**src/rtl/alu_sched_pkg.sv**
```systemverilog
// alu_sched_pkg: shared widths, latency and opcode encodings for the ALU scheduler
package alu_sched_pkg;
  localparam int DATA_W = 8;
  localparam int OP_W = 3;
  localparam int ALU_LATENCY = 4;
  localparam logic [OP_W-1:0] OP_ADD = 3'd0;
  localparam logic [OP_W-1:0] OP_SUB = 3'd1;
  localparam logic [OP_W-1:0] OP_AND = 3'd2;
  localparam logic [OP_W-1:0] OP_OR  = 3'd3;
  localparam logic [OP_W-1:0] OP_XOR = 3'd4;
  localparam logic [OP_W-1:0] OP_NOT = 3'd5;
  localparam logic [OP_W-1:0] OP_SHL = 3'd6;
  localparam logic [OP_W-1:0] OP_SHR = 3'd7;
  typedef struct packed {
    logic [OP_W-1:0]   op;
    logic [DATA_W-1:0] a;
    logic [DATA_W-1:0] b;
  } alu_req_t;
endpackage

```
**src/rtl/rr_arbiter.sv**
```systemverilog
// rr_arbiter: round-robin grant search starting at a pointer that moves past each winner
module rr_arbiter #(
  parameter int NUM_REQ = 4,
  parameter int ID_W = $clog2(NUM_REQ)
) (
  input  logic               clk,
  input  logic               reset,
  input  logic               en,
  input  logic [NUM_REQ-1:0] req,
  output logic [NUM_REQ-1:0] gnt,
  output logic [ID_W-1:0]    gnt_idx,
  output logic               gnt_valid
);
  logic [ID_W-1:0] ptr;
  logic            hit;
  always_comb begin
    hit = 1'b0;
    gnt_idx = '0;
    for (int k = NUM_REQ - 1; k >= 0; k--) begin
      if (req[(int'(ptr) + k) % NUM_REQ]) begin
        hit = 1'b1;
        gnt_idx = ID_W'((int'(ptr) + k) % NUM_REQ);
      end
    end
    gnt_valid = hit & en & ~reset;
    gnt = gnt_valid ? NUM_REQ'(1) << gnt_idx : '0;
  end
  always_ff @(posedge clk or posedge reset)
    if (reset) ptr <= '0;
    else if (gnt_valid) ptr <= (gnt_idx == ID_W'(NUM_REQ - 1)) ? '0 : gnt_idx + 1'b1;
endmodule

```
**src/rtl/alu_rr_scheduler.sv**
```systemverilog
// alu_rr_scheduler: shares one pipelined ALU among requesters and returns results tagged by requester
module alu_rr_scheduler
  import alu_sched_pkg::*;
#(
  parameter int NUM_REQ = 4,
  parameter int ALU_LATENCY = alu_sched_pkg::ALU_LATENCY,
  parameter int ID_W = $clog2(NUM_REQ)
) (
  input  logic                      clk,
  input  logic                      reset,
  input  logic                      en,
  input  logic [NUM_REQ-1:0]        req_valid,
  output logic [NUM_REQ-1:0]        req_ready,
  input  logic [OP_W*NUM_REQ-1:0]   req_op,
  input  logic [DATA_W*NUM_REQ-1:0] req_a,
  input  logic [DATA_W*NUM_REQ-1:0] req_b,
  output logic [OP_W-1:0]           alu_op,
  output logic [DATA_W-1:0]         alu_a,
  output logic [DATA_W-1:0]         alu_b,
  input  logic [DATA_W-1:0]         alu_result,
  output logic                      resp_valid,
  output logic [ID_W-1:0]           resp_id,
  output logic [DATA_W-1:0]         resp_data,
  output logic [2:0]                inflight
);
  logic [ID_W-1:0]                  gnt_idx;
  logic                             gnt_valid;
  alu_req_t                         iss;
  logic                             iss_v;
  logic [ID_W-1:0]                  iss_id;
  logic [ALU_LATENCY-1:0]           tag_v;
  logic [ALU_LATENCY-1:0][ID_W-1:0] tag_id;
  rr_arbiter #(.NUM_REQ(NUM_REQ), .ID_W(ID_W)) u_arb (
    .clk       (clk),
    .reset     (reset),
    .en        (en),
    .req       (req_valid),
    .gnt       (req_ready),
    .gnt_idx   (gnt_idx),
    .gnt_valid (gnt_valid)
  );
  // tag stages mirror the ALU stages so the last one lines up with alu_result
  always_ff @(posedge clk or posedge reset)
    if (reset) begin
      iss <= '0;
      iss_v <= 1'b0;
      iss_id <= '0;
      tag_v <= '0;
      tag_id <= '0;
      inflight <= '0;
    end else begin
      iss <= gnt_valid ? alu_req_t'{op: req_op[OP_W*gnt_idx +: OP_W],
                                    a:  req_a[DATA_W*gnt_idx +: DATA_W],
                                    b:  req_b[DATA_W*gnt_idx +: DATA_W]} : '0;
      iss_v <= gnt_valid;
      iss_id <= gnt_valid ? gnt_idx : '0;
      tag_v <= {tag_v[ALU_LATENCY-2:0], iss_v};
      tag_id <= {tag_id[ALU_LATENCY-2:0], iss_id};
      inflight <= inflight + {2'b0, gnt_valid} - {2'b0, resp_valid};
    end
  assign alu_op = iss.op;
  assign alu_a = iss.a;
  assign alu_b = iss.b;
  assign resp_valid = tag_v[ALU_LATENCY-1];
  assign resp_id = tag_id[ALU_LATENCY-1];
  assign resp_data = resp_valid ? alu_result : '0;
endmodule

```
**config.mk**
```make
export PLATFORM = ihp-sg13g2
export DESIGN_NAME = alu_rr_scheduler
export DESIGN_NICKNAME = d
export VERILOG_FILES = /design/src/rtl/alu_sched_pkg.sv /design/src/rtl/rr_arbiter.sv /design/src/rtl/alu_rr_scheduler.sv
export SDC_FILE = /design/constraint.sdc
export NUM_CORES = 1
export LEC_CHECK = 0
export ABC_CLOCK_PERIOD_IN_PS = 1800
export BUFFER_PORTS_ARGS = -buffer_cell sg13g2_buf_1
export CORE_MARGIN = 17
export CORE_UTILIZATION = 45
export CTS_CLUSTER_SIZE = 4
export DETAILED_ROUTE_END_ITERATION = 6
export PLACE_DENSITY = 0.82
export REMOVE_ABC_BUFFERS = 1
export SETUP_SLACK_MARGIN = 0.3
export SKIP_LAST_GASP = 1
export SYNTH_ARGS = -nofsm -noshare
export SYNTH_HDL_FRONTEND = slang
export SYNTH_SLANG_ARGS = --single-unit
export TNS_END_PERCENT = 20
```
**constraint.sdc**
```tcl
create_clock -name clk -period 1.8 [get_ports clk]
set_clock_uncertainty 0.2 [all_clocks]
set_input_delay 0.18 -clock clk [delete_from_list [all_inputs] [get_ports clk]]
set_output_delay 0.18 -clock clk [all_outputs]
set_load 0.01 [all_outputs]
```
==> flow_summary.yaml, run 1 <==
status:
  run_status: "finished with violations"
  failing_checks: "negative hold slack"
worst_setup_path:
  max_stage_delay_ps: 200
  timing.reg2reg.worst_path_depth: 8
  cp.buffers_inverters: 2
  reg2reg_setup_slack_ps: 260
  worst_setup_path_start_kind: "flip-flop"
  worst_path_max_delay_cell: "sg13g2_dfrbpq_2"
  crit_fanout: 4
  worstReg2RegStart: "u_arb.ptr[0]$_DFFE_PP0P_"
  critPathCaptureType: "primary output"
  rr_endpoint: "alu_a[0]$_DFF_PP0_"
  crit_required_ps: 1420
  crit_type: "flip-flop to primary output"
  critical_path_arrival_ps: 1170
  worst_path_dominant_cell_family: "compound AO/OA/AOI/OAI gates"
  cp_num_cells: 7
  worst_path_cell_trace: "nor2b_1, a21o_1, a221oi_1, buf_4, and2_2, nor2b_2, buf_2"
clock_network:
  clock_tree_from_tritoncts: "built"
  worst_setup_hold_path_clk_slew_ps: 40
  clock_tree.htree_level_count: 3
  root_buffer: "sg13g2_buf_4"
  clk-insertion-delay-late_ps: 220
  maximum_clock_insertion_buffer_count: 2
  number_of_sinks_handled_by_clock_tree_synthesis: 39
  cts_made_buffers: 9
layout:
  area_growth_pct: 38.40
  layout.cells.most_common: "sg13g2_buf_1"
  final_layout_size_suffix_gt1_share_pct: 8.970
  antennaDiodeCount: 0
  final_cell_mix: "sg13g2_buf_1, sg13g2_dfrbpq_1, sg13g2_and2_1"
  fillCellCount: 334
  fin_area_sq_um: 4741
  nets: 393
sta:
  setup_repair_after_global_routing_missed_its_margin: "true"
  min_period_ps: 1554
  final_max_tran_viols: 0
  tns_ps: 0
  finalCritPeriodShare_pct: 86.34
  drv_fanout: 0
  slew-limit-headroom_pct: 89.40
  final_hold_viol_count: 2
  fmaxAchievable_mhz: 643.4
  setup_violations: 0
  worst_slew_pin_slew_ps: 265.9
  final_hold_slack_ps: -1.316
logic_synthesis:
  flop_and_latch_count_out_of_synthesis: 39
  ys.flop_type: "sg13g2_dfrbpq_1"
  syn_area_sq_um: 3426
  compound_cell_area_share_of_the_yosys_netlist_pct: 3.072
  yosys.area_share.simple_pct: 12.13
  synthesized_area_divided_by_synthesized_cell_count_sq_um: 25.19
  synth_xor_area_share_pct: 2.119
  dominant_combinational_cell_family_by_area_after_synthesis: "multiplexers"
  synth_warnings: 1
  synthMuxAreaShare_pct: 21.13
  synth_cells: 136
  synth.yosys.seq_area_share_pct: 55.77
  synth_unique_cells: 23
placement:
  routabilityCongestion: 0.6042
  port-buffer-count: 127
  post-dp-hpwl_um: 6788
  placed_area_sq_um: 4344
min_path:
  terminating_pin_of_the_worst_hold_path: "tag_v[1]$_DFF_PP0_"
  hold_depth: 0
  hold_class: "flip-flop to flip-flop"
  worst_hold_startpoint: "tag_v[0]$_DFF_PP0_"
routing:
  firstDrtPassIters: 4
  detailroute.via_count: 1488
  postRouteAntennaNets: 0
  drcViolationCount: 0
  drt_iter0_drc: 81
  wire_per_inst_um: 26.47
  routed_wirelength_um: 7968
  detail_route.vias_per_cell: 4.944
global_routing:
  grt-ovfl-total: 0
  groute.usage.overall_pct: 7.729
  antenna_found_initial: 0
  largest_net_degree_at_the_start_of_global_routing: 9
  grt_pass1_vias: 1679
  grt_first_pass_wirelength_um: 11920
die:
  floorplan.tapcells: 0
  initial_utilization_pct: 47.41
  floorplan.die_area_sq_um: 14700
  row_count: 22
  die_w_um: 121.3
  die_h_um: 121.3
  placeableCoreArea_sq_um: 7225
  ios: 128
power_and_ir_drop:
  share_comb_of_total_power_pct: 28.4
  p_switching_uw: 472.2
  clockPowerShare_pct: 14.9
  power.total_uw: 2425
  p_leak_uw: 0.1894
  netSwitchingFraction_pct: 19.47
  p_int_uw: 1953
  p_seq_share_pct: 56.7
  max-vdd-ir-drop_mv: 4.633
  cellPowerDensity_nw_per_um2: 511.5
flow_run:
  max-cap-violations: 0
==> how the worst max path moves through the flow <==
stage                        startpoint                   to  slack, ps
6_report       u_arb.ptr[0]$_DFFE_PP0P_         req_ready[1]        250
5_1_grt        u_arb.ptr[0]$_DFFE_PP0P_         req_ready[1]        170
4_1_cts        u_arb.ptr[0]$_DFFE_PP0P_         req_ready[1]        220
3_5_place_dp               req_valid[2]  alu_op[0]$_DFF_PP0_        140
3_3_place_gp               req_valid[2]  alu_op[1]$_DFF_PP0_        200
2_1_floorplan              req_valid[2]   alu_a[0]$_DFF_PP0_      -1330
==> through the flow <==
stage	setup WS, ps	util, %	instances	hold slack, ps
2_1_floorplan	-1330	-	125	-16.42
3_3_place_gp	204.6	60.12	273	-15.70
3_5_place_dp	143.5	60.12	273	-15.78
4_1_cts	224.9	65.39	299	0.03120
5_1_grt	171.1	65.62	301	3.394
6_report	245.8	65.62	301	-1.316
==> state kept, by name, indices dropped and copies added (netlist names) <==
signal and flops:
alu_b 8, alu_op 3, iss_v 1, tag_id 6, resp_id 2, iss_id 2, u_arb.ptr 2, inflight 3
alu_a 8, tag_v 4
==> layout make-up <==
type / instances / area [sq um] / share of cell area (%)
Sequential cell: 39 / 1912 / 40.34
Multi-Input combinational cell: 80 / 1334 / 28.13
Timing Repair Buffer: 166 / 1326 / 27.98
Clock buffer: 9 / 130.6 / 2.755
Inverter: 6 / 32.66 / 0.6889
Clock inverter: 1 / 5.443 / 0.1148
==> synthesized netlist by cell type (2+ instances only) <==
master,n,share of area (%)
sg13g2_buf_1,7,1.5
sg13g2_nor2_1,3,0.64
sg13g2_o21ai_1,3,0.79
sg13g2_inv_1,6,0.95
sg13g2_dfrbpq_1,39,56
sg13g2_a21oi_1,4,1.1
sg13g2_xnor2_1,3,1.3
sg13g2_buf_16,2,2.6
sg13g2_nor2b_1,4,1.1
sg13g2_xor2_1,2,0.85
sg13g2_and2_1,31,8.2
sg13g2_mux4_1,19,21
sg13g2_nand2b_1,3,0.79
==> repair_timing <==
action                                  in CTS  in global routing
endpoints found under the setup margin      18                 19
endpoints found under the hold margin        7                  0
hold buffers                                 7                  0
pin swaps                                    3                  1
setup buffers                                9                  2
gates resized for setup                     15                  1
==> power groups by stage <==
stage | sequential, uW | clock (uW) | combinational [uW]
5_1_grt | 1380 | 410 | 740
3_3_place_gp | 1380 | 0 | 610
4_1_cts | 1370 | 374 | 689
6_report | 1370 | 361 | 690
2_1_floorplan | 1400 | 0 | 496
3_5_place_dp | 1390 | 0 | 622
==> worst reg2reg max path, stage by stage, from the launching register on <==
cell and delay [ps]:
sg13g2_dfrbpq_2 200, sg13g2_nor2b_1 40, sg13g2_a21o_1 100, sg13g2_a221oi_1 160, sg13g2_buf_4 150, sg13g2_buf_8 80
sg13g2_buf_2 150, sg13g2_mux4_1 260, sg13g2_and2_1 80
==> layer usage <==
layer	routed length, um	GRT usage, %	vias up
Metal1	-	-	860
Metal2	4293	19.90	614
Metal3	3601	11.92	14
Metal4	73	0.03231	0
Metal5	0	0	-
==> cell families after synthesis <==
| group | Yosys count |
|---|---|
| and+or+nand+nor | 46 |
| DFF | 39 |
| muxes | 19 |
| buffers and inverters | 17 |
| AOI/OAI and AO/OA | 10 |
| xor gates and xnor gates | 5 |
No activity file was read; power rests on OpenSTA's default activity.
==> run 2: changes to the inputs <==
--- a/config.mk
+++ b/config.mk
@@ -12,6 +12,7 @@
 export CTS_CLUSTER_SIZE = 4
 export DETAILED_ROUTE_END_ITERATION = 6
 export PLACE_DENSITY = 0.82
+export RECOVER_POWER = 100
 export REMOVE_ABC_BUFFERS = 1
 export SETUP_SLACK_MARGIN = 0.3
 export SKIP_LAST_GASP = 1
==> run 2 against run 1 <==
Net effect: the flow still finishes with violations (negative hold slack); maximum frequency fell by 5.5%; clock-buffer cell count did not move; critical path depth rose by 1; largest cell class unchanged; sequential cell count did not move; hold slack barely moved; highest routed layer unchanged; sequential share of layout area rose by 0.20 points; worst setup slack got worse by 90 ps; register-to-register slack got worse by 100 ps; design area fell by 0.50%; clock power barely moved; global-route usage did not move; die area did not move.
==> flow_summary.yaml, run 2 (synthesis results as in run 1) <==
worst_setup_path:
  worst_setup_path_start_kind: "flip-flop"
  critPathCaptureType: "flip-flop"
  rr_endpoint: "alu_a[0]$_DFF_PP0_"
  crit_fanout: 6
  reg2reg_setup_slack_ps: 160
  timing.reg2reg.worst_path_depth: 8
  worstSetupStartpoint: "u_arb.ptr[0]$_DFFE_PP0P_"
  worstReg2RegStart: "u_arb.ptr[0]$_DFFE_PP0P_"
  crit_required_ps: 1710
  critical_path_arrival_ps: 1550
  crit_type: "flip-flop to flip-flop"
  setup.worst_path.end: "alu_a[0]$_DFF_PP0_"
layout:
  area_growth_pct: 37.71
  multi_input_area_sq_um: 1319
  antennaDiodeCount: 0
  final_layout_size_suffix_gt1_share_pct: 6.312
  layout.area.seq_sq_um: 1912
  post_layout_nonfiller_instances: 301
  fin_area_sq_um: 4717
  fillCellCount: 339
  nets: 393
  final_cell_mix: "sg13g2_buf_1, sg13g2_dfrbpq_1, sg13g2_and2_1"
  layout.cells.most_common: "sg13g2_buf_1"
placement:
  post-dp-hpwl_um: 6788
  port-buffer-count: 127
  post-place-ws_ps: 143.5
  routabilityCongestion: 0.6042
  placed_area_sq_um: 4344
  dp.cells: 273
status:
  run_status: "finished with violations"
  failing_checks: "negative hold slack"
sta:
  fmaxAchievable_mhz: 608.3
  finalCritPeriodShare_pct: 91.33
  slew-limit-headroom_pct: 80.34
  worst_slew_pin_slew_ps: 493.1
  final_max_tran_viols: 0
  setup_repair_after_global_routing_missed_its_margin: "true"
  setup_slack_of_the_critical_path_after_layout_ps: 156.1
  min_period_ps: 1644
  setup_violations: 0
  final_hold_slack_ps: -1.319
  final_hold_viol_count: 2
  drv_fanout: 0
power_and_ir_drop:
  max-vdd-ir-drop_mv: 4.737
  p_leak_uw: 0.1891
  cellPowerDensity_nw_per_um2: 512.7
die:
  die_h_um: 121.3
  initial_utilization_pct: 47.41
  floorplan.die_area_sq_um: 14700
  ios: 128
  floorplan.tapcells: 0
  placeableCoreArea_sq_um: 7225
  die_w_um: 121.3
  row_count: 22
clock_network:
  maximum_clock_insertion_buffer_count: 2
  cts_made_buffers: 9
  number_of_sinks_handled_by_clock_tree_synthesis: 39
  worst_setup_hold_path_clk_slew_ps: 40
  clk-insertion-delay-late_ps: 220
  root_buffer: "sg13g2_buf_4"
  clock_tree_from_tritoncts: "built"
  clock_tree.htree_level_count: 3
routing:
  drcViolationCount: 0
  wire_per_inst_um: 26.39
  drt_iter0_drc: 83
  firstDrtPassIters: 4
  detail_route.vias_per_cell: 4.950
  detailroute.via_count: 1490
  routed_wirelength_um: 7942
  postRouteAntennaNets: 0
global_routing:
  grt_first_pass_wirelength_um: 11920
  groute.usage.overall_pct: 7.729
  grt-ovfl-total: 0
  antenna_found_initial: 0
  largest_net_degree_at_the_start_of_global_routing: 9
  grt_pass1_vias: 1679
min_path:
  hold_class: "flip-flop to flip-flop"
  hold_depth: 0
flow_run:
  max-cap-violations: 0
[run 2: cell types whose count changed in the layout (fill, tap and decap cells not counted)]
cell            before  now
sg13g2_nor2b_1       2    4
sg13g2_buf_1       147  152
sg13g2_buf_2         7    2
sg13g2_nor2b_2       2    0
sg13g2_nor3_1        0    1
sg13g2_nor3_2        1    0
[run 2: report_power, final]
group | internal (uW) | total, uW | switching (uW)
combinational | 434 | 683 | 250
sequential | 1330 | 1370 | 43.8
clock | 184 | 361 | 176
[run 2: worst min path at each step]
stage	start	end	slack, ps
6_report	tag_v[0]$_DFF_PP0_	tag_v[1]$_DFF_PP0_	-1
3_5_place_dp	tag_id[4]$_DFF_PP0_	resp_id[0]$_DFF_PP0_	-20
3_3_place_gp	iss_id[0]$_DFF_PP0_	tag_id[0]$_DFF_PP0_	-20
5_1_grt	tag_v[0]$_DFF_PP0_	tag_v[1]$_DFF_PP0_	3
2_1_floorplan	tag_id[4]$_DFF_PP0_	resp_id[0]$_DFF_PP0_	-20
4_1_cts	tag_v[1]$_DFF_PP0_	tag_v[2]$_DFF_PP0_	0.03
[run 2: per-stage QoR]
stage          utilization [%]  hold slack [ps]  TNS [ps]  power [uW]
2_1_floorplan                -           -16.42    -33330        1892
3_3_place_gp             60.12           -15.70         0        1991
3_5_place_dp             60.12           -15.78         0        2008
4_1_cts                  65.39          0.03120         0        2435
5_1_grt                  65.29            3.394         0        2526
6_report                 65.29           -1.319         0        2419
[run 2: final cells by class]
cell class	count	area share [%]
timing repair buffer	166	27.92
sequential	39	40.54
multi-input combinational	80	27.96
inverter	6	0.6923
clock buffer	9	2.769
clock inverter	1	0.1154
[run 2: per-layer routing]
metal / vias up / routed length, um / track usage [%]
Metal2: 616 / 4293 / 19.90
Metal3: 13 / 3564 / 11.92
Metal4: 0 / 84 / 0.03231
Metal5: - / 0 / 0
Metal1: 861 / - / -
[run 2: repair_timing]
item / 4_1_cts / 5_1_grt
pin swaps: 3 / 1
gates resized for setup: 15 / 1
hold endpoints to repair: 7 / 0
setup buffers: 9 / 2
setup endpoints to repair: 18 / 19
hold buffers: 7 / 0
[run 2: critical path: stages (launching register included)]
cell and delay, ps:
sg13g2_dfrbpq_2 210, sg13g2_nor2b_1 40, sg13g2_a21o_1 100, sg13g2_a221oi_1 160
sg13g2_buf_4 150, sg13g2_buf_8 80, sg13g2_buf_1 230, sg13g2_mux4_1 300
sg13g2_and2_1 80
==> run 3: changes to the inputs <==
--- a/config.mk
+++ b/config.mk
@@ -5,13 +5,13 @@
 export SDC_FILE = /design/constraint.sdc
 export NUM_CORES = 1
 export LEC_CHECK = 0
-export ABC_CLOCK_PERIOD_IN_PS = 1800
+export ABC_CLOCK_PERIOD_IN_PS = 1320
 export BUFFER_PORTS_ARGS = -buffer_cell sg13g2_buf_1
 export CORE_MARGIN = 17
-export CORE_UTILIZATION = 45
+export CORE_UTILIZATION = 40
 export CTS_CLUSTER_SIZE = 4
 export DETAILED_ROUTE_END_ITERATION = 6
-export PLACE_DENSITY = 0.82
+export PLACE_DENSITY = 0.77
 export RECOVER_POWER = 100
 export REMOVE_ABC_BUFFERS = 1
 export SETUP_SLACK_MARGIN = 0.3
==> constraint.sdc (replaced) <==
create_clock -name clk -period 1.32 [get_ports clk]
set_clock_uncertainty 0.2 [all_clocks]
set_input_delay 0.132 -clock clk [delete_from_list [all_inputs] [get_ports clk]]
set_output_delay 0.132 -clock clk [all_outputs]
set_load 0.01 [all_outputs]
==> run 3 against run 2 <==
Net effect: design area grew 3.2%; global-route usage shrank 0.95 points; worst setup slack lost 320 ps; sequential share of layout area shrank 1.3 points; largest cell class unchanged; register-to-register slack lost 320 ps; the flow finishes with violations (negative hold slack, negative setup slack); largest power group unchanged.
==> flow_summary.yaml, run 3 (synthesis results as in run 1) <==
status:
  run_status: "finished with violations"
  failing_checks: "negative hold slack, negative setup slack"
clock_network:
  cts_made_buffers: 9
  root_buffer: "sg13g2_buf_4"
  number_of_sinks_handled_by_clock_tree_synthesis: 39
  worst_setup_hold_path_clk_slew_ps: 40
  maximum_clock_insertion_buffer_count: 2
  clock_tree.htree_level_count: 3
  clock_tree_from_tritoncts: "built"
  clk-insertion-delay-late_ps: 220
layout:
  final_layout_size_suffix_gt1_share_pct: 11.51
  antennaDiodeCount: 0
  nets: 396
  area_growth_pct: 42.11
  layout.cells.most_common: "sg13g2_buf_1"
  final_cell_mix: "sg13g2_buf_1, sg13g2_dfrbpq_1, sg13g2_and2_1"
sta:
  final_hold_viol_count: 3
  setup_slack_of_the_critical_path_after_layout_ps: -165.3
  setup_repair_after_global_routing_missed_its_margin: "true"
  final_max_tran_viols: 0
  final_hold_slack_ps: -2.893
  finalCritPeriodShare_pct: 112.5
  setup_violations: 24
  fmaxAchievable_mhz: 673.3
  min_period_ps: 1485
  drv_fanout: 0
  slew-limit-headroom_pct: 91.57
  tns_ps: -2999
  worst_slew_pin_slew_ps: 211.3
die:
  die_h_um: 126.5
  ios: 128
  row_count: 23
  initial_utilization_pct: 42.75
  placeableCoreArea_sq_um: 8012
  floorplan.die_area_sq_um: 16010
  floorplan.tapcells: 0
  die_w_um: 126.5
worst_setup_path:
  worst_setup_path_start_kind: "flip-flop"
  worst_path_cell_trace: "nor2b_1, a21o_1, a221oi_1, buf_4, buf_16, buf_2, mux4_1, and2_1"
  worst_path_dominant_cell_family: "buffers and inverters"
  crit_required_ps: 1230
  reg2reg_setup_slack_ps: -170
  cp.buffers_inverters: 3
  crit_type: "flip-flop to flip-flop"
  timing.reg2reg.worst_path_depth: 8
  critical_path_arrival_ps: 1400
  crit_fanout: 6
  max_stage_delay_ps: 260
  cp_num_cells: 8
  worst_path_max_delay_cell: "sg13g2_mux4_1"
  critPathCaptureType: "flip-flop"
routing:
  firstDrtPassIters: 4
  wire_per_inst_um: 25.78
  detailroute.via_count: 1546
  routed_wirelength_um: 7836
  postRouteAntennaNets: 0
  drt_iter0_drc: 132
  drcViolationCount: 0
  detail_route.vias_per_cell: 5.086
flow_run:
  max-cap-violations: 0
global_routing:
  antenna_found_initial: 0
  grt-ovfl-total: 0
  groute.usage.overall_pct: 6.784
  grt_first_pass_wirelength_um: 11730
  largest_net_degree_at_the_start_of_global_routing: 9
  grt_pass1_vias: 1664
placement:
  post-dp-hpwl_um: 6519
  port-buffer-count: 127
  routabilityCongestion: 0.6204
power_and_ir_drop:
  power.total_uw: 3418
  p_leak_uw: 0.2296
  cellPowerDensity_nw_per_um2: 702.1
  max-vdd-ir-drop_mv: 4.963
min_path:
  hold_depth: 0
  hold_class: "flip-flop to flip-flop"
run 3: cell count changes in the layout (fill, tap and decap cells not counted):
cell                  before  now
sg13g2_buf_1             152  142
sg13g2_buf_16              0    2
sg13g2_buf_2               2   13
sg13g2_buf_4              13   11
sg13g2_buf_8               1    4
sg13g2_dlygate4sd3_1       7    6
sg13g2_nor2b_1             4    2
sg13g2_nor2b_2             0    2
run 3: power breakdown:
part / total [uW] / switching, uW / internal [uW]
logic: 1050 / 360 / 688
registers: 1870 / 56.4 / 1810
clock network: 498 / 246 / 252
total: 3420 / 663 / 2750
run 3: repair_timing:
item                                    CTS  global route
endpoints found under the hold margin     6             0
resized for setup                         8             6
setup buffers                             4             3
hold buffers                              6             0
endpoints found under the setup margin   37            38
pin swaps                                 0             0
run 3: path summary, 6_finish.rpt:
kind,from,to
worst min register to register,iss_v$_DFF_PP0_,tag_v[0]$_DFF_PP0_
min in group asynchronous,reset,tag_v[1]$_DFF_PP0_
worst min-delay path,iss_v$_DFF_PP0_,tag_v[0]$_DFF_PP0_
worst max-delay path,u_arb.ptr[0]$_DFFE_PP0P_,alu_a[5]$_DFF_PP0_
max in group asynchronous,reset,tag_id[0]$_DFF_PP0_
worst max register to register,u_arb.ptr[0]$_DFFE_PP0P_,alu_a[5]$_DFF_PP0_
run 3: final cells by class:
cell class,count,area [sq um]
Clock inverter,1,5.443
Timing Repair Buffer,169,1461
Fill cell,414,3144
Multi-Input combinational cell,80,1326
Sequential cell,39,1912
Inverter,6,32.66
Clock buffer,9,130.6
run 3: worst register-to-register path, stage delays in order, from the launching register on:
cell             delay (ps)
sg13g2_dfrbpq_2         200
sg13g2_nor2b_1           40
sg13g2_a21o_1           100
sg13g2_a221oi_1         130
sg13g2_buf_4            150
sg13g2_buf_16            80
sg13g2_buf_2            150
sg13g2_mux4_1           260
sg13g2_and2_1            80
run 3: metrics by stage:
stage	area, sq um	instances	hold slack [ps]	utilization, %	setup slack (ps)
after global routing	4868	304	6.102	60.76	-221.0
after CTS	4819	301	0.9832	60.14	-158.9
final	4868	304	-2.893	60.76	-165.3
after detailed placement	4507	281	-15.78	56.25	-75.19
after floorplan	3260	125	-16.42	-	-1789
after global placement	4507	281	-15.99	56.25	-64.10
run 3: metal layers:
layer | track usage (%) | part of all wire [%] | routed length [um] | vias to the layer above
Metal2 | 17.13 | 54 | 4208 | 662
Metal5 | 0 | 0 | 0 | -
Metal3 | 10.64 | 45 | 3548 | 23
Metal1 | - | - | - | 861
Metal4 | 0.1479 | 1.0 | 79 | 0
